This design was run with modified .lib files in place of the original ASAP7 PDK's. Gate delays, capacitances and power were changed (see the excerpt below), so these are not the results of the original ASAP7. The PDK's .lef, .gds and wire RC files are unchanged.

## config.mk

```make
export PLATFORM = asap7
export DESIGN_NAME = stable_matching_verify
export DESIGN_NICKNAME = d
export VERILOG_FILES = /design/src/rtl/stable_matching_verify.sv
export SDC_FILE = /design/constraint.sdc
export NUM_CORES = 2
export LEC_CHECK = 0
export BC_NLDM_LIB_FILES = /design/modified/asap7sc7p5t_AO_RVT_FF_nldm_211120.lib /design/modified/asap7sc7p5t_INVBUF_RVT_FF_nldm_220122.lib /design/modified/asap7sc7p5t_OA_RVT_FF_nldm_211120.lib /design/modified/asap7sc7p5t_SIMPLE_RVT_FF_nldm_211120.lib /design/modified/asap7sc7p5t_SEQ_RVT_FF_nldm_220123.lib
export BUFFER_PORTS_ARGS = -buffer_cell BUFx3_ASAP7_75t_R
export CAP_MARGIN = 40
export CORE_AREA = 1 1 54.9 55.1
export CORNER = BC
export DETAILED_ROUTE_END_ITERATION = 16
export DIE_AREA = 0 0 55.9 56.1
export HOLD_SLACK_MARGIN = 10.0
export PLACE_DENSITY = 0.64
export SLEW_MARGIN = 20
export SYNTH_ARGS = -nofsm -noshare
export SYNTH_HDL_FRONTEND = slang
export SYNTH_SLANG_ARGS = --single-unit
```

## constraint.sdc

```tcl
# times in ps, capacitances in fF
create_clock -name clk -period 550 [get_ports clk]
set_clock_uncertainty 5 [all_clocks]
set_input_delay 110 -clock clk [delete_from_list [all_inputs] [get_ports clk]]
set_output_delay 110 -clock clk [all_outputs]
set_load 2 [all_outputs]
```

## src/rtl/stable_matching_verify.sv

```systemverilog
// Sequential stability checker for a candidate suitor/receiver matching; stops on the first blocking pair.
// Optional duplicate-partner pre-check enabled by defining STABLE_MATCHING_DUP_CHECK_EN.
package stable_matching_verify_pkg;
    function automatic int log2(input int n);
        int res;
        res = 0;
        for (int v = n - 1; v > 0; v = v >> 1) res = res + 1;
        if (res == 0) res = 1;
        return res;
    endfunction
endpackage

module stable_matching_verify
    import stable_matching_verify_pkg::*;
#(
    parameter int Ks = 12,
    parameter int Kr = Ks,
    parameter int S  = 16,
    parameter int R  = S
) (
    input  logic                                   clk,
    input  logic                                   rst,
    input  logic                                   start,
    input  logic [R*Kr*log2(S)+S*Ks*log2(R)-1:0]   p_input,
    input  logic [R*log2(S)-1:0]                   o,
    input  logic [R-1:0]                           match_vld,
    output logic                                   busy,
    output logic                                   done,
    output logic                                   stable,
    output logic                                   match_err,
    output logic [log2(S)-1:0]                     bp_s,
    output logic [log2(R)-1:0]                     bp_r
);
    localparam int logS = log2(S);
    localparam int logR = log2(R);
    localparam int logK = log2(Ks);
    localparam int RKW  = log2(Kr + 1);
    localparam int SW   = S * Ks * logR;
    localparam int PW   = SW + R * Kr * logS;

    localparam logic [logR:0]   R_LIM  = (logR + 1)'(R);
    localparam logic [RKW-1:0]  KR_LIM = RKW'(Kr);
    localparam logic [logK-1:0] K_LAST = logK'(Ks - 1);
    localparam logic [logS-1:0] S_LAST = logS'(S - 1);

`ifdef STABLE_MATCHING_DUP_CHECK_EN
    localparam logic [logR-1:0] R_LAST = logR'(R - 1);
    typedef enum logic [1:0] {IDLE, DUP, SCAN, DONE} state_t;
`else
    typedef enum logic [1:0] {IDLE, SCAN, DONE} state_t;
`endif

    state_t state_q, state_d;

    logic [PW-1:0]      p_q;
    logic [R*logS-1:0]  o_q;
    logic [R-1:0]       mv_q;
    logic [logS-1:0]    s_q;
    logic [logK-1:0]    k_q;

    logic [logR-1:0]    spref   [S][Ks];
    logic [logS-1:0]    rpref   [R][Kr];
    logic [logS-1:0]    partner [R];

    logic [logR-1:0]    cur_r;
    logic [logS-1:0]    cur_p;
    logic               cur_mv;
    logic               empty;
    logic               own;
    logic               blocking;
    logic               last_k;
    logic               last_s;
    logic [RKW-1:0]     rank_s;
    logic [RKW-1:0]     rank_p;

    // Unpack the captured buses into preference tables and partner list
    always_comb begin
        for (int si = 0; si < S; si++)
            for (int ki = 0; ki < Ks; ki++)
                spref[si][ki] = p_q[(si*Ks + ki)*logR +: logR];
        for (int ri = 0; ri < R; ri++)
            for (int ji = 0; ji < Kr; ji++)
                rpref[ri][ji] = p_q[SW + (ri*Kr + ji)*logS +: logS];
        for (int ri = 0; ri < R; ri++)
            partner[ri] = o_q[ri*logS +: logS];
    end

    // Evaluate the current (s,k) pair; the descending loop leaves the first occurrence as the rank
    always_comb begin
        cur_r  = spref[s_q][k_q];
        empty  = ({1'b0, cur_r} >= R_LIM);
        cur_mv = 1'b0;
        cur_p  = '0;
        if (!empty) begin
            cur_mv = mv_q[cur_r];
            cur_p  = partner[cur_r];
        end
        rank_s = KR_LIM;
        rank_p = KR_LIM;
        for (int j = Kr - 1; j >= 0; j--) begin
            if (!empty && rpref[cur_r][j] == s_q)   rank_s = RKW'(j);
            if (!empty && rpref[cur_r][j] == cur_p) rank_p = RKW'(j);
        end
        own      = cur_mv && (cur_p == s_q);
        blocking = !empty && !own && (rank_s < KR_LIM) && (!cur_mv || (rank_s < rank_p));
        last_k   = (k_q == K_LAST);
        last_s   = (s_q == S_LAST);
    end

`ifdef STABLE_MATCHING_DUP_CHECK_EN
    logic [logR-1:0] d_q;
    logic            dup_hit;

    always_comb begin
        dup_hit = 1'b0;
        for (int e = 0; e < R; e++)
            if (logR'(e) != d_q && mv_q[e] && partner[e] == partner[d_q])
                dup_hit = 1'b1;
        if (!mv_q[d_q]) dup_hit = 1'b0;
    end
`endif

    always_ff @(posedge clk or posedge rst) begin
        if (rst) state_q <= IDLE;
        else     state_q <= state_d;
    end

    always_comb begin
        state_d = state_q;
        case (state_q)
            IDLE: begin
                if (start) begin
`ifdef STABLE_MATCHING_DUP_CHECK_EN
                    state_d = DUP;
`else
                    state_d = SCAN;
`endif
                end
            end
`ifdef STABLE_MATCHING_DUP_CHECK_EN
            DUP: begin
                if (dup_hit)               state_d = DONE;
                else if (d_q == R_LAST)    state_d = SCAN;
            end
`endif
            SCAN: begin
                if (blocking || ((own || last_k) && last_s)) state_d = DONE;
            end
            DONE:    state_d = IDLE;
            default: state_d = IDLE;
        endcase
    end

    // Inputs are sampled only when a check is accepted
    always_ff @(posedge clk) begin
        if (state_q == IDLE && start) begin
            p_q  <= p_input;
            o_q  <= o;
            mv_q <= match_vld;
        end
    end

`ifdef STABLE_MATCHING_DUP_CHECK_EN
    always_ff @(posedge clk or posedge rst) begin
        if (rst) begin
            d_q       <= '0;
            match_err <= 1'b0;
        end else if (state_q == IDLE && start) begin
            d_q       <= '0;
            match_err <= 1'b0;
        end else if (state_q == DUP && !dup_hit) begin
            d_q       <= d_q + 1'b1;
        end else if (state_q == DUP && dup_hit) begin
            match_err <= 1'b1;
        end
    end
`else
    assign match_err = 1'b0;
`endif

    always_ff @(posedge clk or posedge rst) begin
        if (rst) begin
            s_q    <= '0;
            k_q    <= '0;
            stable <= 1'b0;
            bp_s   <= '0;
            bp_r   <= '0;
        end else begin
            case (state_q)
                IDLE: begin
                    if (start) begin
                        s_q    <= '0;
                        k_q    <= '0;
                        stable <= 1'b0;
                        bp_s   <= '0;
                        bp_r   <= '0;
                    end
                end
                SCAN: begin
                    if (blocking) begin
                        bp_s   <= s_q;
                        bp_r   <= cur_r;
                        stable <= 1'b0;
                    end else if (own || last_k) begin
                        k_q <= '0;
                        if (last_s) stable <= 1'b1;
                        else        s_q    <= s_q + 1'b1;
                    end else begin
                        k_q <= k_q + 1'b1;
                    end
                end
                default: ;
            endcase
        end
    end

    assign busy = (state_q != IDLE);
    assign done = (state_q == DONE);

endmodule

```

## asap7_excerpts/config.mk

```make
# From asap7/config.mk (excerpt)
# The design's config.mk overrides what is set with ?=.
export DONT_USE_CELLS          = *x1p*_ASAP7* *xp*_ASAP7*
export DONT_USE_CELLS          += SDF* ICG*
export IO_PLACER_H             ?= M4
export IO_PLACER_V             ?= M5
export PLACE_DENSITY ?= 0.60
export MIN_ROUTING_LAYER       ?= M2
export MIN_CLK_ROUTING_LAYER   ?= M4
export MAX_ROUTING_LAYER       ?= M7
```

## asap7_excerpts/tech.lef

```lef
# From asap7/lef/asap7_tech_1x_201209.lef (excerpt)
LAYER M1
  TYPE ROUTING ;
  DIRECTION VERTICAL ;
  PITCH 0.036 ;
  WIDTH 0.018 ;
END M1
LAYER M2
  TYPE ROUTING ;
  DIRECTION HORIZONTAL ;
  WIDTH 0.018 ;
  PITCH 0.045 0.036 ;
END M2
LAYER M3
  TYPE ROUTING ;
  DIRECTION VERTICAL ;
  PITCH 0.036 ;
  WIDTH 0.018 ;
END M3
LAYER M4
  TYPE ROUTING ;
  DIRECTION HORIZONTAL ;
  PITCH 0.048 ;
  WIDTH 0.024 ;
END M4
LAYER M5
  TYPE ROUTING ;
  DIRECTION VERTICAL ;
  PITCH 0.048 ;
  WIDTH 0.024 ;
END M5
LAYER M6
  TYPE ROUTING ;
  DIRECTION HORIZONTAL ;
  PITCH 0.064 ;
  WIDTH 0.032 ;
END M6
LAYER M7
  TYPE ROUTING ;
  DIRECTION VERTICAL ;
  PITCH 0.064 ;
  WIDTH 0.032 ;
  TYPE ROUTING ;
  DIRECTION VERTICAL ;
END M7
# From asap7/lef/asap7sc7p5t_28_R_1x_220121a.lef (excerpt)
SITE asap7sc7p5t
  CLASS CORE ;
  SIZE 0.054 BY 0.270 ;
END asap7sc7p5t
```

## asap7_excerpts/setRC.tcl

```tcl
# From asap7/setRC.tcl (excerpt)
# Resistance in kohm and capacitance in fF, per um of wire. Final timing uses extracted values instead.
set_layer_rc -layer M2 -resistance 4.62311E-02 -capacitance 1.84542E-01
set_layer_rc -layer M3 -resistance 3.63251E-02 -capacitance 1.53955E-01
set_layer_rc -layer M4 -resistance 2.03083E-02 -capacitance 1.89434E-01
set_layer_rc -layer M5 -resistance 1.93005E-02 -capacitance 1.71593E-01
set_layer_rc -layer M6 -resistance 1.18619E-02 -capacitance 1.76146E-01
set_layer_rc -layer M7 -resistance 1.25311E-02 -capacitance 1.47030E-01
set_wire_rc -signal -resistance 3.23151E-02 -capacitance 1.73323E-01
set_wire_rc -clock -resistance 5.13971E-02 -capacitance 1.44549E-01
```

## asap7_excerpts/modified/cells.lib

```liberty
/* Modified .lib (not the original ASAP7 values) */
/* An excerpt, not the whole library; the values are the modified ones that the flow read. It holds,
   for a selection of cell families, the type with the most instances after synthesis. Some cells of
   the worst setup path after synthesis are included. Some of that path's arcs have their delay
   table, with only the index points near the path's slews and loads. Where several tables fit an
   arc's edges, the slowest sets its delay; tables that set no delay on this path are left out. The
   other tables are samples, cut to their first index points. All files have the units and
   conditions of the first. Everything else is left out. */
/* /design/modified/asap7sc7p5t_AO_RVT_FF_nldm_211120.lib (modified) */
library (asap7sc7p5t_AO_RVT_FF_nldm_211120) {
  delay_model : table_lookup;
  capacitive_load_unit (1,ff);
  leakage_power_unit : "1pW";
  time_unit : "1ps";
  voltage_unit : "1V";
  nom_voltage : 0.77;
  lu_table_template (delay_template_7x7_x1) {
    variable_1 : input_net_transition;
    variable_2 : total_output_net_capacitance;
  }
  power_lut_template (power_template_7x7_x1) {
    variable_1 : input_transition_time;
    variable_2 : total_output_net_capacitance;
  }
  cell (AO21x1_ASAP7_75t_R) {
    area : 0.08748;
    leakage_power () {
      value : 125.483;
    }
    pin (Y) {
      direction : output;
      function : "(A1 * A2) + (B)";
      max_capacitance : 46.08;
      internal_power () {
        related_pin : "B";
        when : "(!A1 * !A2)";
        rise_power (power_template_7x7_x1) {
          index_1 ("5, 10, 20");
          index_2 ("0.72, 1.44");
          values ( \
            "0.0847028, 0.0886876", \
            "0.0806358, 0.0839147", \
            "0.0782544, 0.0812267" \
          );
        }
      }
    }
    pin (A1) {
      direction : input;
      capacitance : 0.421605;
    }
    pin (A2) {
      direction : input;
      capacitance : 0.431238;
    }
    pin (B) {
      direction : input;
      capacitance : 0.431435;
    }
  }
  cell (AO31x2_ASAP7_75t_R) {
    area : 0.23328;
    pin (Y) {
      direction : output;
      function : "(A1 * A2 * A3) + (B)";
      max_capacitance : 92.16;
      timing () {
        related_pin : "A2";
        timing_sense : positive_unate;
        timing_type : combinational;
        cell_fall (delay_template_7x7_x1) {
          index_1 ("5, 10");
          index_2 ("1.44, 2.88, 5.76");
          values ( \
            "9.41276, 10.8869, 13.4192", \
            "10.2006, 11.6742, 14.2116" \
          );
        }
      }
    }
    pin (A1) {
      direction : input;
      capacitance : 0.840895;
    }
    pin (A2) {
      direction : input;
      capacitance : 0.787216;
    }
    pin (A3) {
      direction : input;
      capacitance : 0.780368;
    }
    pin (B) {
      direction : input;
      capacitance : 0.67726;
    }
  }
}
/* /design/modified/asap7sc7p5t_INVBUF_RVT_FF_nldm_220122.lib (modified) */
library (asap7sc7p5t_INVBUF_RVT_FF_nldm_211120) {
  lu_table_template (delay_template_7x7_x1) {
    variable_1 : input_net_transition;
    variable_2 : total_output_net_capacitance;
  }
  power_lut_template (power_template_7x7_x1) {
    variable_1 : input_transition_time;
    variable_2 : total_output_net_capacitance;
  }
  cell (BUFx2_ASAP7_75t_R) {
    area : 0.0729;
    leakage_power () {
      value : 95.6765;
    }
    pin (Y) {
      direction : output;
      function : "A";
      max_capacitance : 92.16;
      internal_power () {
        related_pin : "A";
        rise_power (power_template_7x7_x1) {
          index_1 ("5, 10, 20");
          index_2 ("1.44, 2.88");
          values ( \
            "0.177993, 0.186115", \
            "0.172665, 0.179738", \
            "0.168141, 0.173083" \
          );
        }
      }
    }
    pin (A) {
      direction : input;
      capacitance : 0.496256;
    }
  }
  cell (BUFx3_ASAP7_75t_R) {
    area : 0.08748;
    pin (Y) {
      direction : output;
      function : "A";
      max_capacitance : 92.16;
      timing () {
        related_pin : "A";
        timing_sense : positive_unate;
        timing_type : combinational;
        cell_rise (delay_template_7x7_x1) {
          index_1 ("5, 10, 20, 40, 80");
          index_2 ("2.88, 5.76, 11.52, 23.04");
          values ( \
            "8.22783, 10.0245, 13.3196, 19.6948", \
            "9.16211, 10.9519, 14.2423, 20.6184", \
            "10.8469, 12.6445, 15.9083, 22.2865", \
            "13.0997, 14.9175, 18.2385, 24.5884", \
            "16.0319, 17.8987, 21.2323, 27.6204" \
          );
        }
      }
    }
    pin (A) {
      direction : input;
      capacitance : 0.596421;
    }
  }
  cell (INVx1_ASAP7_75t_R) {
    area : 0.04374;
    leakage_power () {
      value : 46.6412;
    }
    pin (Y) {
      direction : output;
      function : "!A";
      max_capacitance : 46.08;
      timing () {
        related_pin : "A";
        timing_sense : negative_unate;
        timing_type : combinational;
        cell_rise (delay_template_7x7_x1) {
          index_1 ("5, 10");
          index_2 ("0.72, 1.44, 2.88");
          values ( \
            "4.73622, 6.5371, 10.0635", \
            "6.08402, 8.07062, 11.5811" \
          );
        }
      }
    }
    pin (A) {
      direction : input;
      capacitance : 0.540136;
    }
  }
}
/* /design/modified/asap7sc7p5t_OA_RVT_FF_nldm_211120.lib (modified) */
library (asap7sc7p5t_OA_RVT_FF_nldm_211120) {
  lu_table_template (delay_template_7x7_x1) {
    variable_1 : input_net_transition;
    variable_2 : total_output_net_capacitance;
  }
  cell (OA211x2_ASAP7_75t_R) {
    area : 0.11664;
    leakage_power () {
      value : 97.7843;
    }
    pin (Y) {
      direction : output;
      function : "(A1 * B * C) + (A2 * B * C)";
      max_capacitance : 92.16;
    }
    pin (A1) {
      direction : input;
      capacitance : 0.422109;
    }
    pin (A2) {
      direction : input;
      capacitance : 0.444927;
    }
    pin (B) {
      direction : input;
      capacitance : 0.340873;
    }
    pin (C) {
      direction : input;
      capacitance : 0.348864;
    }
  }
  cell (OAI22x1_ASAP7_75t_R) {
    area : 0.1458;
    pin (Y) {
      direction : output;
      function : "(!A1 * !A2) + (!B1 * !B2)";
      max_capacitance : 46.08;
      timing () {
        related_pin : "B1";
        timing_sense : negative_unate;
        timing_type : combinational;
        when : "(A1 * A2 * !B2)";
        cell_rise (delay_template_7x7_x1) {
          index_1 ("10, 20, 40");
          index_2 ("0.72, 1.44, 2.88");
          values ( \
            "9.43368, 11.1625, 14.5918", \
            "11.3012, 13.2161, 16.7267", \
            "14.0706, 16.3703, 20.4764" \
          );
        }
      }
    }
    pin (A1) {
      direction : input;
      capacitance : 0.934159;
    }
    pin (A2) {
      direction : input;
      capacitance : 1.04145;
    }
    pin (B1) {
      direction : input;
      capacitance : 0.861424;
    }
    pin (B2) {
      direction : input;
      capacitance : 0.974423;
    }
  }
}
/* /design/modified/asap7sc7p5t_SIMPLE_RVT_FF_nldm_211120.lib (modified) */
library (asap7sc7p5t_SIMPLE_RVT_FF_nldm_250407) {
  lu_table_template (delay_template_7x7) {
    variable_1 : input_net_transition;
    variable_2 : total_output_net_capacitance;
  }
  cell (AND2x2_ASAP7_75t_R) {
    area : 0.08748;
    cell_leakage_power : 126.118;
    leakage_power () {
      value : 126.118;
    }
    pin (Y) {
      direction : output;
      function : "(A * B)";
      max_capacitance : 92.16;
    }
    pin (A) {
      direction : input;
      capacitance : 0.463732;
    }
    pin (B) {
      direction : input;
      capacitance : 0.473149;
    }
  }
  cell (AND3x1_ASAP7_75t_R) {
    area : 0.08748;
    pin (Y) {
      direction : output;
      function : "(A * B * C)";
      max_capacitance : 46.08;
      timing () {
        related_pin : "C";
        timing_sense : positive_unate;
        timing_type : combinational;
        cell_fall (delay_template_7x7) {
          index_1 ("5, 10");
          index_2 ("0.72, 1.44, 2.88");
          values ( \
            "8.10926, 9.49632, 12.003", \
            "9.30292, 10.6881, 13.2001" \
          );
        }
      }
    }
    pin (A) {
      direction : input;
      capacitance : 0.535724;
    }
    pin (B) {
      direction : input;
      capacitance : 0.502207;
    }
    pin (C) {
      direction : input;
      capacitance : 0.529242;
    }
  }
  cell (NAND2x1_ASAP7_75t_R) {
    area : 0.08748;
    cell_leakage_power : 97.8506;
    leakage_power () {
      value : 97.8506;
    }
    pin (Y) {
      direction : output;
      function : "(!A) + (!B)";
      max_capacitance : 46.08;
    }
    pin (A) {
      direction : input;
      capacitance : 0.733706;
    }
    pin (B) {
      direction : input;
      capacitance : 0.734774;
    }
  }
  cell (NAND3x1_ASAP7_75t_R) {
    area : 0.16038;
    pin (Y) {
      direction : output;
      function : "(!A) + (!B) + (!C)";
      max_capacitance : 46.08;
      timing () {
        related_pin : "B";
        timing_sense : negative_unate;
        timing_type : combinational;
        cell_rise (delay_template_7x7) {
          index_1 ("5, 10");
          index_2 ("2.88, 5.76");
          values ( \
            "11.6031, 17.4664", \
            "12.8247, 18.7294" \
          );
        }
      }
    }
    pin (A) {
      direction : input;
      capacitance : 0.966062;
    }
    pin (B) {
      direction : input;
      capacitance : 0.939733;
    }
    pin (C) {
      direction : input;
      capacitance : 0.906719;
    }
  }
  cell (NOR2x1_ASAP7_75t_R) {
    area : 0.08748;
    cell_leakage_power : 32.111;
    leakage_power () {
      value : 32.111;
    }
    pin (Y) {
      direction : output;
      function : "(!A * !B)";
      max_capacitance : 46.08;
      timing () {
        related_pin : "A";
        timing_sense : negative_unate;
        timing_type : combinational;
        cell_rise (delay_template_7x7) {
          index_1 ("5, 10");
          index_2 ("0.72, 1.44");
          values ( \
            "5.83477, 7.45926", \
            "6.88282, 8.55916" \
          );
        }
      }
    }
    pin (A) {
      direction : input;
      capacitance : 0.926024;
    }
    pin (B) {
      direction : input;
      capacitance : 0.938561;
    }
  }
  cell (OR3x1_ASAP7_75t_R) {
    area : 0.08748;
    cell_leakage_power : 61.1576;
    leakage_power () {
      value : 61.1576;
    }
    pin (Y) {
      direction : output;
      function : "(A) + (B) + (C)";
      max_capacitance : 46.08;
    }
    pin (A) {
      direction : input;
      capacitance : 0.516419;
    }
    pin (B) {
      direction : input;
      capacitance : 0.484418;
    }
    pin (C) {
      direction : input;
      capacitance : 0.510552;
    }
  }
  cell (OR5x1_ASAP7_75t_R) {
    area : 0.11664;
    pin (Y) {
      direction : output;
      function : "(A) + (B) + (C) + (D) + (E)";
      max_capacitance : 46.08;
      timing () {
        related_pin : "E";
        timing_sense : positive_unate;
        timing_type : combinational;
        cell_fall (delay_template_7x7) {
          index_1 ("10, 20");
          index_2 ("1.44, 2.88, 5.76");
          values ( \
            "21.6618, 24.8109, 29.9925", \
            "22.5505, 25.6952, 30.8691" \
          );
        }
      }
    }
    pin (A) {
      direction : input;
      capacitance : 0.448199;
    }
    pin (B) {
      direction : input;
      capacitance : 0.412758;
    }
    pin (C) {
      direction : input;
      capacitance : 0.411174;
    }
    pin (D) {
      direction : input;
      capacitance : 0.411495;
    }
    pin (E) {
      direction : input;
      capacitance : 0.443703;
    }
  }
  cell (TIEHIx1_ASAP7_75t_R) {
    area : 0.04374;
    cell_leakage_power : 0.743768;
    leakage_power () {
      value : 0.743768;
    }
    pin (H) {
      direction : output;
      function : "1";
    }
  }
  cell (XNOR2x2_ASAP7_75t_R) {
    area : 0.16038;
    cell_leakage_power : 120.405;
    leakage_power () {
      value : 120.405;
    }
    pin (Y) {
      direction : output;
      function : "(A * B) + (!A * !B)";
      max_capacitance : 92.16;
    }
    pin (A) {
      direction : input;
      capacitance : 0.963194;
    }
    pin (B) {
      direction : input;
      capacitance : 0.902763;
    }
  }
  cell (XOR2x1_ASAP7_75t_R) {
    area : 0.17496;
    pin (Y) {
      direction : output;
      function : "(A * !B) + (!A * B)";
      max_capacitance : 46.08;
      timing () {
        related_pin : "A";
        timing_sense : positive_unate;
        timing_type : combinational;
        when : "!B";
        cell_fall (delay_template_7x7) {
          index_1 ("5, 10, 20");
          index_2 ("0.72, 1.44, 2.88");
          values ( \
            "14.1915, 15.4524, 17.5468", \
            "15.1819, 16.4389, 18.5411", \
            "17.1426, 18.3927, 20.4931" \
          );
        }
      }
    }
    pin (A) {
      direction : input;
      capacitance : 1.5134;
    }
    pin (B) {
      direction : input;
      capacitance : 1.51026;
    }
  }
}
/* /design/modified/asap7sc7p5t_SEQ_RVT_FF_nldm_220123.lib (modified) */
library (asap7sc7p5t_SEQ_RVT_FF_nldm_220123) {
  lu_table_template (delay_template_7x7) {
    variable_1 : input_net_transition;
    variable_2 : total_output_net_capacitance;
  }
  power_lut_template (passive_power_template_7x1) {
    variable_1 : input_transition_time;
  }
  cell (DFFASRHQNx1_ASAP7_75t_R) {
    area : 0.37908;
    pin (QN) {
      direction : output;
      function : "IQN";
      max_capacitance : 46.08;
      timing () {
        related_pin : "CLK";
        timing_sense : non_unate;
        timing_type : rising_edge;
        cell_rise (delay_template_7x7) {
          index_1 ("5, 10, 20");
          index_2 ("2.88, 5.76, 11.52");
          values ( \
            "39.8226, 48.1457, 62.3039", \
            "41.1367, 49.4581, 63.6481", \
            "43.4653, 51.7893, 65.974" \
          );
        }
      }
    }
    pin (CLK) {
      direction : input;
      capacitance : 0.442774;
    }
    pin (D) {
      direction : input;
      capacitance : 0.548618;
    }
    pin (RESETN) {
      direction : input;
      capacitance : 0.70656;
    }
    pin (SETN) {
      direction : input;
      capacitance : 1.02472;
    }
    ff (IQN,IQNN) {
      clear : "!SETN";
      clocked_on : "CLK";
      next_state : "!D";
      preset : "!RESETN";
    }
  }
  cell (DFFHQNx1_ASAP7_75t_R) {
    area : 0.2916;
    leakage_power () {
      value : 179.331;
    }
    pin (QN) {
      direction : output;
      function : "IQN";
      max_capacitance : 46.08;
    }
    pin (CLK) {
      direction : input;
      capacitance : 0.459369;
      internal_power () {
        when : "(!D * !QN)";
        fall_power (passive_power_template_7x1) {
          index_1 ("5, 10, 20");
          values ( \
            "0.729938, 0.724046, 0.718802" \
          );
        }
      }
    }
    pin (D) {
      direction : input;
      capacitance : 0.546788;
    }
    ff (IQN,IQNN) {
      clocked_on : "CLK";
      next_state : "!D";
    }
  }
}
```

# results with the modified .lib
Yosys cells after proc, flatten, opt, wreduce, memory -nomap -nowiden
Index checks and enable logic that the tools add are counted.
{ "op_classes": {"eq_ne": 37, "n_mux": 58, "n_reduce_logical": 18, "addsub": 2, "magnitude_cmp": 6, "bitwise_logic": 3} }
{ "ops": {"columns": ["op", "n"], "rows": [
  ["$bmux W48 S4", 2],
  ["$mux W48", 4],
  ["$mux W4", 28],
  ["$eq A4 B4 Y1", 25],
  ["$bmux W4 S4", 2],
  ["$pmux W4 S2", 4],
  ["$mux W3", 8],
  ["$ge A5 B5 Y1 const B", 3],
  ["$not A4 Y5", 3],
  ["$ne A2 B2 Y1 const B", 6],
  ["$add A4 B1 Y4 const B", 2],
  ["$eq A4 B4 Y1 const B", 2],
  ["$ne A3 B3 Y1 const B", 2],
  ["$reduce_and A3 Y1", 2],
  ["$logic_and A1 B1 Y1", 5],
  ["$lt A4 B5 Y1 const B", 1],
  ["$mux W1", 5],
  ["$reduce_and A5 Y1", 1],
  ["$bmux W1 S4", 1],
  ["$lt A4 B4 Y1", 1],
  ["$lt A4 B4 Y1 const B", 1],
  ["$mux W2", 2],
  ["$pmux W2 S2", 1],
  ["$reduce_and A4 Y1", 1],
  ["8 further kinds", 12]
]} }
{ "word_totals": {"reg_bits": 1635, "output_inout_bits": 12} }

Longest topological paths before layout
{ "depth": {"word_depth": 30, "ltp_mapped": 28, "depth_no_buf": 19} }

Worst setup path before layout
OpenSTA, ideal clock, no wires.
{ "synth_timing": {"kind": "flip-flop to flip-flop", "from": "register s_q[0]", "to": "register k_q[3]", "arrival_time_ps": 404.2, "path_stages_with_launch": 26, "setup_slack_ps": 127.7, "path_buffers": 7, "setup_ps": 13.1, "cell_sequence": "DFFASRHQNx1 -> BUFx4f -> BUFx3 -> BUFx2 -> BUFx2 -> NAND2x1 -> OA211x2 -> OR4x1 -> AO22x1 -> OR4x1 -> NAND3x1 -> BUFx3 -> AND2x4 -> BUFx2 -> AO211x2 -> AND4x1 -> BUFx2 -> XNOR2x2 -> AND3x1 -> AO32x1 -> OR5x1 -> XOR2x1 -> OA21x2 -> AO31x2 -> OA211x2 -> OAI22x1"} }
{ "synth_via": {"elab_chain_cells": 29, "word_cells_on_any_way": 79} }
{ "synth_rtl": {"columns": ["element", "line", "text"], "rows": [
  ["start, declared", "58", "logic [logS-1:0] s_q;"],
  ["start signal, assigned", "207", "else s_q <= s_q + 1'b1;"],
  ["$not A4 Y5 (not written as such)", "90", "cur_r = spref[s_q][k_q];"],
  ["$bmux W48 S4", "90", null],
  ["$mux W48 (not written as such) (2 in a row)", "90", null],
  ["$bmux W4 S4", "90", null],
  ["$mux W4 (not written as such) (2 in a row)", "90", null],
  ["$not A4 Y5 (not written as such)", "96, 101, 102", null],
  ["$bmux W48 S4 or $bmux W4 S4 (tied branches)", "101, 102, 96", null],
  ["$mux W48 (not written as such) or $mux W4 (tied branches) (2 in a row)", "101, 102, 96", null],
  ["$eq A4 B4 Y1, on equally long branches", "101, 102", null],
  ["$mux W3, on equally long branches (4 in a row)", "101, 102", null],
  ["$mux W4, on equally long branches (8 in a row)", "101, 102", null],
  ["$lt A4 B4 Y1", "105", "blocking = !empty && !own && (rank_s < KR_LIM) && (!cur_mv || (rank_s < rank_p));"],
  ["$logic_and A1 B1 Y1 or $logic_or A1 B1 Y1 (tied branches)", "105", null],
  ["$logic_and A1 B1 Y1", "105", null],
  ["$ne A2 B2 Y1 (no line)", null, null],
  ["$reduce_and A3 Y1 (no line)", null, null],
  ["end signal, assigned", "209", "k_q <= k_q + 1'b1;"],
  ["end, declared", "59", "logic [logK-1:0] k_q;"]
]} }
Parallel ways exist; a longest one is shown, timed or not. The select of a mux whose other input is x is not followed.
A chain may end at the register's enable or synchronous reset.

Worst setup path in the final report
{ "layout_timing": {"from": "register s_q[1]", "to": "register stable"} }
{ "layout_via": {"elab_chain_cells": 29, "word_cells_on_any_way": 80} }
{ "layout_rtl": {"columns": ["element", "line", "text"], "rows": [
  ["$not A4 Y5 (not written as such)", "90", null],
  ["$bmux W48 S4", "90", null],
  ["$mux W48 (not written as such) (2 in a row)", "90", null],
  ["$bmux W4 S4", "90", null],
  ["$mux W4 (not written as such) (2 in a row)", "90", null],
  ["$not A4 Y5 (not written as such)", "96, 101, 102", null],
  ["$bmux W48 S4 or $bmux W4 S4 (tied branches)", "101, 102, 96", null],
  ["$mux W48 (not written as such) or $mux W4 (tied branches) (2 in a row)", "101, 102, 96", null],
  ["$eq A4 B4 Y1, on equally long branches", "101, 102", null],
  ["$mux W3, on equally long branches (4 in a row)", "101, 102", null],
  ["$mux W4, on equally long branches (8 in a row)", "101, 102", null],
  ["$lt A4 B4 Y1", "105", null],
  ["$logic_and A1 B1 Y1 or $logic_or A1 B1 Y1 (tied branches)", "105", null],
  ["$logic_and A1 B1 Y1", "105", null],
  ["$ne A3 B3 Y1 (no line) or $mux W1 (tied branches)", null, null],
  ["$reduce_and A4 Y1 (no line) or $pmux W1 S2 (tied branches)", null, null],
  ["end signal, assigned", "185", "stable <= 1'b0;"],
  ["end signal, assigned", "194", "stable <= 1'b0;"],
  ["end signal, assigned", "203", "stable <= 1'b0;"],
  ["end, declared", "29", "output logic stable,"]
]} }
Parallel ways exist; a longest one is shown, timed or not. The select of a mux whose other input is x is not followed.

Use of the excerpt's cells after synthesis
{ "synth_cells_by_type": {"columns": ["cell", "n", "area_um2"], "rows": [
  ["BUFx2", 2350, 171.315],
  ["AO21x1", 1924, 168.312],
  ["DFFHQNx1", 1616, 471.226],
  ["NOR2x1", 1441, 126.059],
  ["AND2x2", 650, 56.862],
  ["NAND2x1", 449, 39.279],
  ["OA211x2", 321, 37.441],
  ["INVx1", 255, 11.154],
  ["OR3x1", 141, 12.335],
  ["AND3x1", 58, 5.074],
  ["XNOR2x2", 39, 6.255],
  ["NAND3x1", 26, 4.170],
  ["DFFASRHQNx1", 19, 7.203],
  ["OAI22x1", 18, 2.624],
  ["BUFx3", 18, 1.575],
  ["OR5x1", 9, 1.050],
  ["AO31x2", 4, 0.933],
  ["XOR2x1", 1, 0.175],
  ["TIEHIx1", 1, 0.044],
  ["types not in the excerpt (29)", 978, 131.395],
  ["all cells", 10318, 1254.478]
]} }

Cell delays on the worst setup path before layout
OpenSTA, ideal clock, no wires.
{ "synth_path_start": {"kind": "flip-flop to flip-flop", "launch_clock_arrival_ps": 0.0} }
{ "synth_arcs": {"columns": ["cell", "arc", "edges", "in_slew_ps", "load_cap_fF", "arc_delay_ps"], "rows": [
  ["DFFASRHQNx1", "CLK -> QN", "rise -> rise", 0.0, 4.15, 42.2],
  ["BUFx4f", "A -> Y", "rise -> rise", 29.8, 5.66, 12.7],
  ["BUFx3", "A -> Y", "rise -> rise", 7.6, 7.10, 11.3],
  ["BUFx2", "A -> Y", "rise -> rise", 10.7, 4.66, 12.0],
  ["BUFx2", "A -> Y", "rise -> rise", 10.4, 4.89, 12.2],
  ["NAND2x1", "A -> Y", "rise -> fall", 10.8, 0.34, 4.4],
  ["OA211x2", "C -> Y", "fall -> fall", 5.3, 0.48, 23.3],
  ["OR4x1", "B -> Y", "fall -> fall", 8.1, 0.31, 13.8],
  ["AO22x1", "A2 -> Y", "fall -> fall", 4.7, 0.52, 11.3],
  ["OR4x1", "A -> Y", "fall -> fall", 4.9, 1.40, 14.9],
  ["NAND3x1", "B -> Y", "fall -> rise", 8.2, 3.48, 13.6],
  ["BUFx3", "A -> Y", "rise -> rise", 23.3, 4.74, 12.4],
  ["[... 2 more ...]", null, null, null, null, null],
  ["AO211x2", "A1 -> Y", "rise -> rise", 10.2, 0.50, 13.6],
  ["AND4x1", "B -> Y", "rise -> rise", 4.6, 1.45, 16.5],
  ["BUFx2", "A -> Y", "rise -> rise", 10.5, 8.46, 15.2],
  ["XNOR2x2", "A -> Y", "rise -> fall", 17.3, 0.52, 22.8],
  ["AND3x1", "C -> Y", "fall -> fall", 5.6, 0.87, 8.5],
  ["AO32x1", "A3 -> Y", "fall -> fall", 4.9, 2.53, 18.3],
  ["OR5x1", "E -> Y", "fall -> fall", 11.5, 2.57, 24.3],
  ["XOR2x1", "A -> Y", "fall -> fall", 12.8, 0.49, 15.3],
  ["OA21x2", "B -> Y", "fall -> fall", 9.0, 2.07, 13.5],
  ["AO31x2", "A2 -> Y", "fall -> fall", 8.9, 4.55, 13.0],
  ["OA211x2", "C -> Y", "fall -> fall", 9.5, 1.90, 27.1],
  ["OAI22x1", "B1 -> Y", "fall -> rise", 11.4, 0.55, 9.3]
]} }
{ "synth_capture": {"arrival_time_ps": 404.2, "required_ps": 531.9, "setup_slack_ps": 127.7} }

# results with the modified .lib
==> results.md <==
- Final WL: 44600 um
- Pre-antenna DRT Iters: 5
- WP buf/inv: 3
- Yosys top cell area share: 0.376
- Min-Delay Endpoint: p_q[146]
- Antenna diodes: 0
- Final WS setup: -10.6 ps
- Period utilization: 1.02
- # clock sinks: 1635
- CP required: 589 ps
- WL/cell: 4.22 um
- First-pass GRT wire length: 58700 um
- RR Endpoint: stable
- # H-tree levels: 3
- Crit path max-delay cell type: DFFASRHQNx1
- Post-DP HPWL: 35600 um
- Max_slew headroom: 0.123
- Worst-path cell chain: BUFx6f -> AND2x2 -> BUFx3 -> OA211x2 -> OR4x1 -> AO221x1 -> OR4x1 -> NAND3x2 -> BUFx3 -> AOI22x1 -> AO32x1 -> OA221x2 -> OA211x2 -> OR4x1 -> OA31x2 -> OA211x2 -> OAI21x1 -> AO221x1 -> AND3x1 -> OA22x2 -> AO32x1
- Hold path cells: 2
- Status: finished, violations left
- Count of final hold-check violations: 0
- Critical Path End Type: flip-flop
- Iter 0 DRT Violations: 2831
- Area grow syn2layout: 5.38%
- Total congestion overflow: 0
- Top post-synthesis cells by area: DFFHQNx1 (38%), BUFx2 (14%), AO21x1 (13%)
- Antenna-violating nets left: 0
- Failing checks: negative setup slack
- Die Footprint: 3140 um2
- DR vias: 90900
- Synth Instances: 10300
- Sequential area share after synthesis: 0.381
- Die W: 55.9 um
- Setup CP Type: reg2reg
- Total CTS buffers: 100
- Footprint of the multi-input gates: 591 um2
- GP Congestion: 0.659
- Slew @ Worst Pin: 281 ps
- Arr. time, crit path: 599 ps
- Most used routing layer: M3
- Final Critical Period: 561 ps
- M4 Track Usage GR: 0.0711
- Pin count of the biggest net entering global routing: 144
- Most common cell after layout, fill and taps aside: AO21x1
- Final setup violation count: 7
- Min-Delay Path Class: reg2reg
- Die H: 56.1 um
- Fillers: 14300
- Commonest non-fill, non-tap cells in the layout: AO21x1 (1923), BUFx3 (1735), DFFHQNx1 (1616)
- Rows: 200
- Worst-path maximum fanout: 63
- FF+latch area: 478 um2
- Clock buffer depth: 4
- Clock-pin slew on the worst setup and hold paths: 8 ps
- CTS tree: done
- Drt via density: 8.62
- Worst min-delay path startpoint: p_q[146]
- F_max: 1780 MHz
- Final Max Slew Viols: 0
- Worst skew pair latency: 64 ps
- Initial Util: 0.431
- Root Driver: BUFx16f
- Syn_area_per_cell: 0.122 um2
- Largest stage delay, worst path: 50 ps
- Final nets: 11500
- I/O Buffers: 1629
- Mapped Area: 1250 um2
- Ys Warns: 1
- Startpoint Class: flip-flop
- Vias in the first global route: 78600
- Share of layout cells above drive strength 1: 0.330
- Residual DRC: 0
- Total GRT Usage: 0.162
- Layout Utilization: 0.455
- Reg2reg setup slack: -11 ps
- Leading area contributor after synthesis: DFFHQNx1
- M2 Use GR: 0.326
- GRT M3 Usage: 0.328
- Worst r2r src: s_q[1]
- Max_cap viols: 0
- Synthesis-stage register bit count: 1635
- Reg2Reg Depth: 21
- Count of boundary I/O pins: 1631
- Largest delay share family, worst path: compound AO/OA/AOI/OAI gates
- Area of the core: 2910 um2
- Unique masters post-synth: 48
==> cell families after synthesis <==
kind of cell / after synthesis / synth area share
DFF: 1635 / 0.381
and+or+nand+nor: 2937 / 0.209
other: 2 / 0.0000697
buffers and inverters: 2636 / 0.148
AOI/OAI and AO/OA: 3060 / 0.256
xor gates and xnor gates: 48 / 0.00615
==> metal layers <==
metal  routed length [um]  vias up
M1                      -    32400
M2                  13900    49400
M3                  21100     7665
M4                   6390     1490
M5                   3130       40
M6                     86       16
M7                     47        -
==> per-stage QoR <==
step / cells / area (um2) / TNS (ps) / worst slack [ps] / hold slack, ps
after floorplan: 10300 / 1260 / 0 / 128 / 32.9
after global placement: 10400 / 1260 / 0 / 31.0 / 28.5
after detailed placement: 10400 / 1260 / 0 / 30.6 / 28.5
after CTS: 10500 / 1320 / 0 / 29.6 / 29.0
after global routing: 10600 / 1320 / -0.680 / -0.680 / 29.7
final: 10600 / 1320 / -39.0 / -10.6 / 28.8
==> state kept, by name (all words and copies together), names as in the netlist <==
signal and flops:
bp_r 4, bp_s 4, k_q 4, mv_q 16, o_q 64, p_q 1536
s_q 4, stable 1, state_q 2
==> worst max-delay path by stage <==
stage                  end  cells past startpoint  slack (ps)  startpoint
CTS                 k_q[3]                     23          30      s_q[2]
global placement    k_q[3]                     23          31      s_q[2]
global route        stable                     24        -0.7      s_q[0]
finish              stable                     21         -11      s_q[1]
floorplan           k_q[3]                     25         128      s_q[0]
detailed placement  k_q[3]                     23          31      s_q[2]
==> worst register-to-register path, stage delays in order, from the launching register on <==
cell,delay (ps)
DFFASRHQNx1,50
BUFx6f,14
AND2x2,44
BUFx3,16
OA211x2,44
OR4x1,16
AO221x1,14
OR4x1,19
NAND3x2,15
BUFx3,19
AOI22x1,74
AO32x1,22
OA221x2,24
OA211x2,21
OR4x1,18
OA31x2,22
OA211x2,29
OAI21x1,8
AO221x1,18
AND3x1,13
OA22x2,19
AO32x1,16
==> synthesized netlist by cell type, drive strengths merged <==
cell type / count
AND2: 651
AND3: 59
AND4: 33
AND5: 19
AO21: 1924
AO211: 19
AO22: 205
AO221: 43
AO222: 44
AO31: 4
AO32: 53
AO33: 38
AOI21: 39
AOI211: 10
AOI22: 133
AOI221: 32
BUF: 2379
DFFASRHQN: 19
DFFHQN: 1616
INV: 257
NAND2: 449
NAND3: 26
NOR2: 1441
NOR3: 11
OA21: 73
OA211: 321
OA22: 8
OA221: 7
OA222: 19
OA31: 3
OA33: 6
OAI21: 61
OAI22: 18
OR2: 39
OR3: 141
OR4: 59
OR5: 9
TIEHI: 1
TIELO: 1
XNOR2: 39
XOR2: 9
==> repair_timing <==
| item | 4_1_cts | 5_1_grt |
|---|---|---|
| endpoints found under the setup margin | 0 | 19 |
| setup buffers | 0 | 3 |
| hold buffers | 0 | 0 |
| gates resized for setup | 0 | 3 |
==> layout make-up <==
| cell class | instances | share of cell area |
|---|---|---|
| Inverter | 257 | 0.00856 |
| Clock inverter | 50 | 0.00635 |
| Sequential cell | 1635 | 0.362 |
| Multi-Input combinational cell | 6045 | 0.447 |
| Tie cell | 20 | 0.000662 |
| Tap cell | 602 | 0.0133 |
| Clock buffer | 133 | 0.0373 |
| Timing Repair Buffer | 1813 | 0.125 |
Power is not shown: default switching activity piles up to over one toggle a cycle in this logic, so the estimate is an artifact.
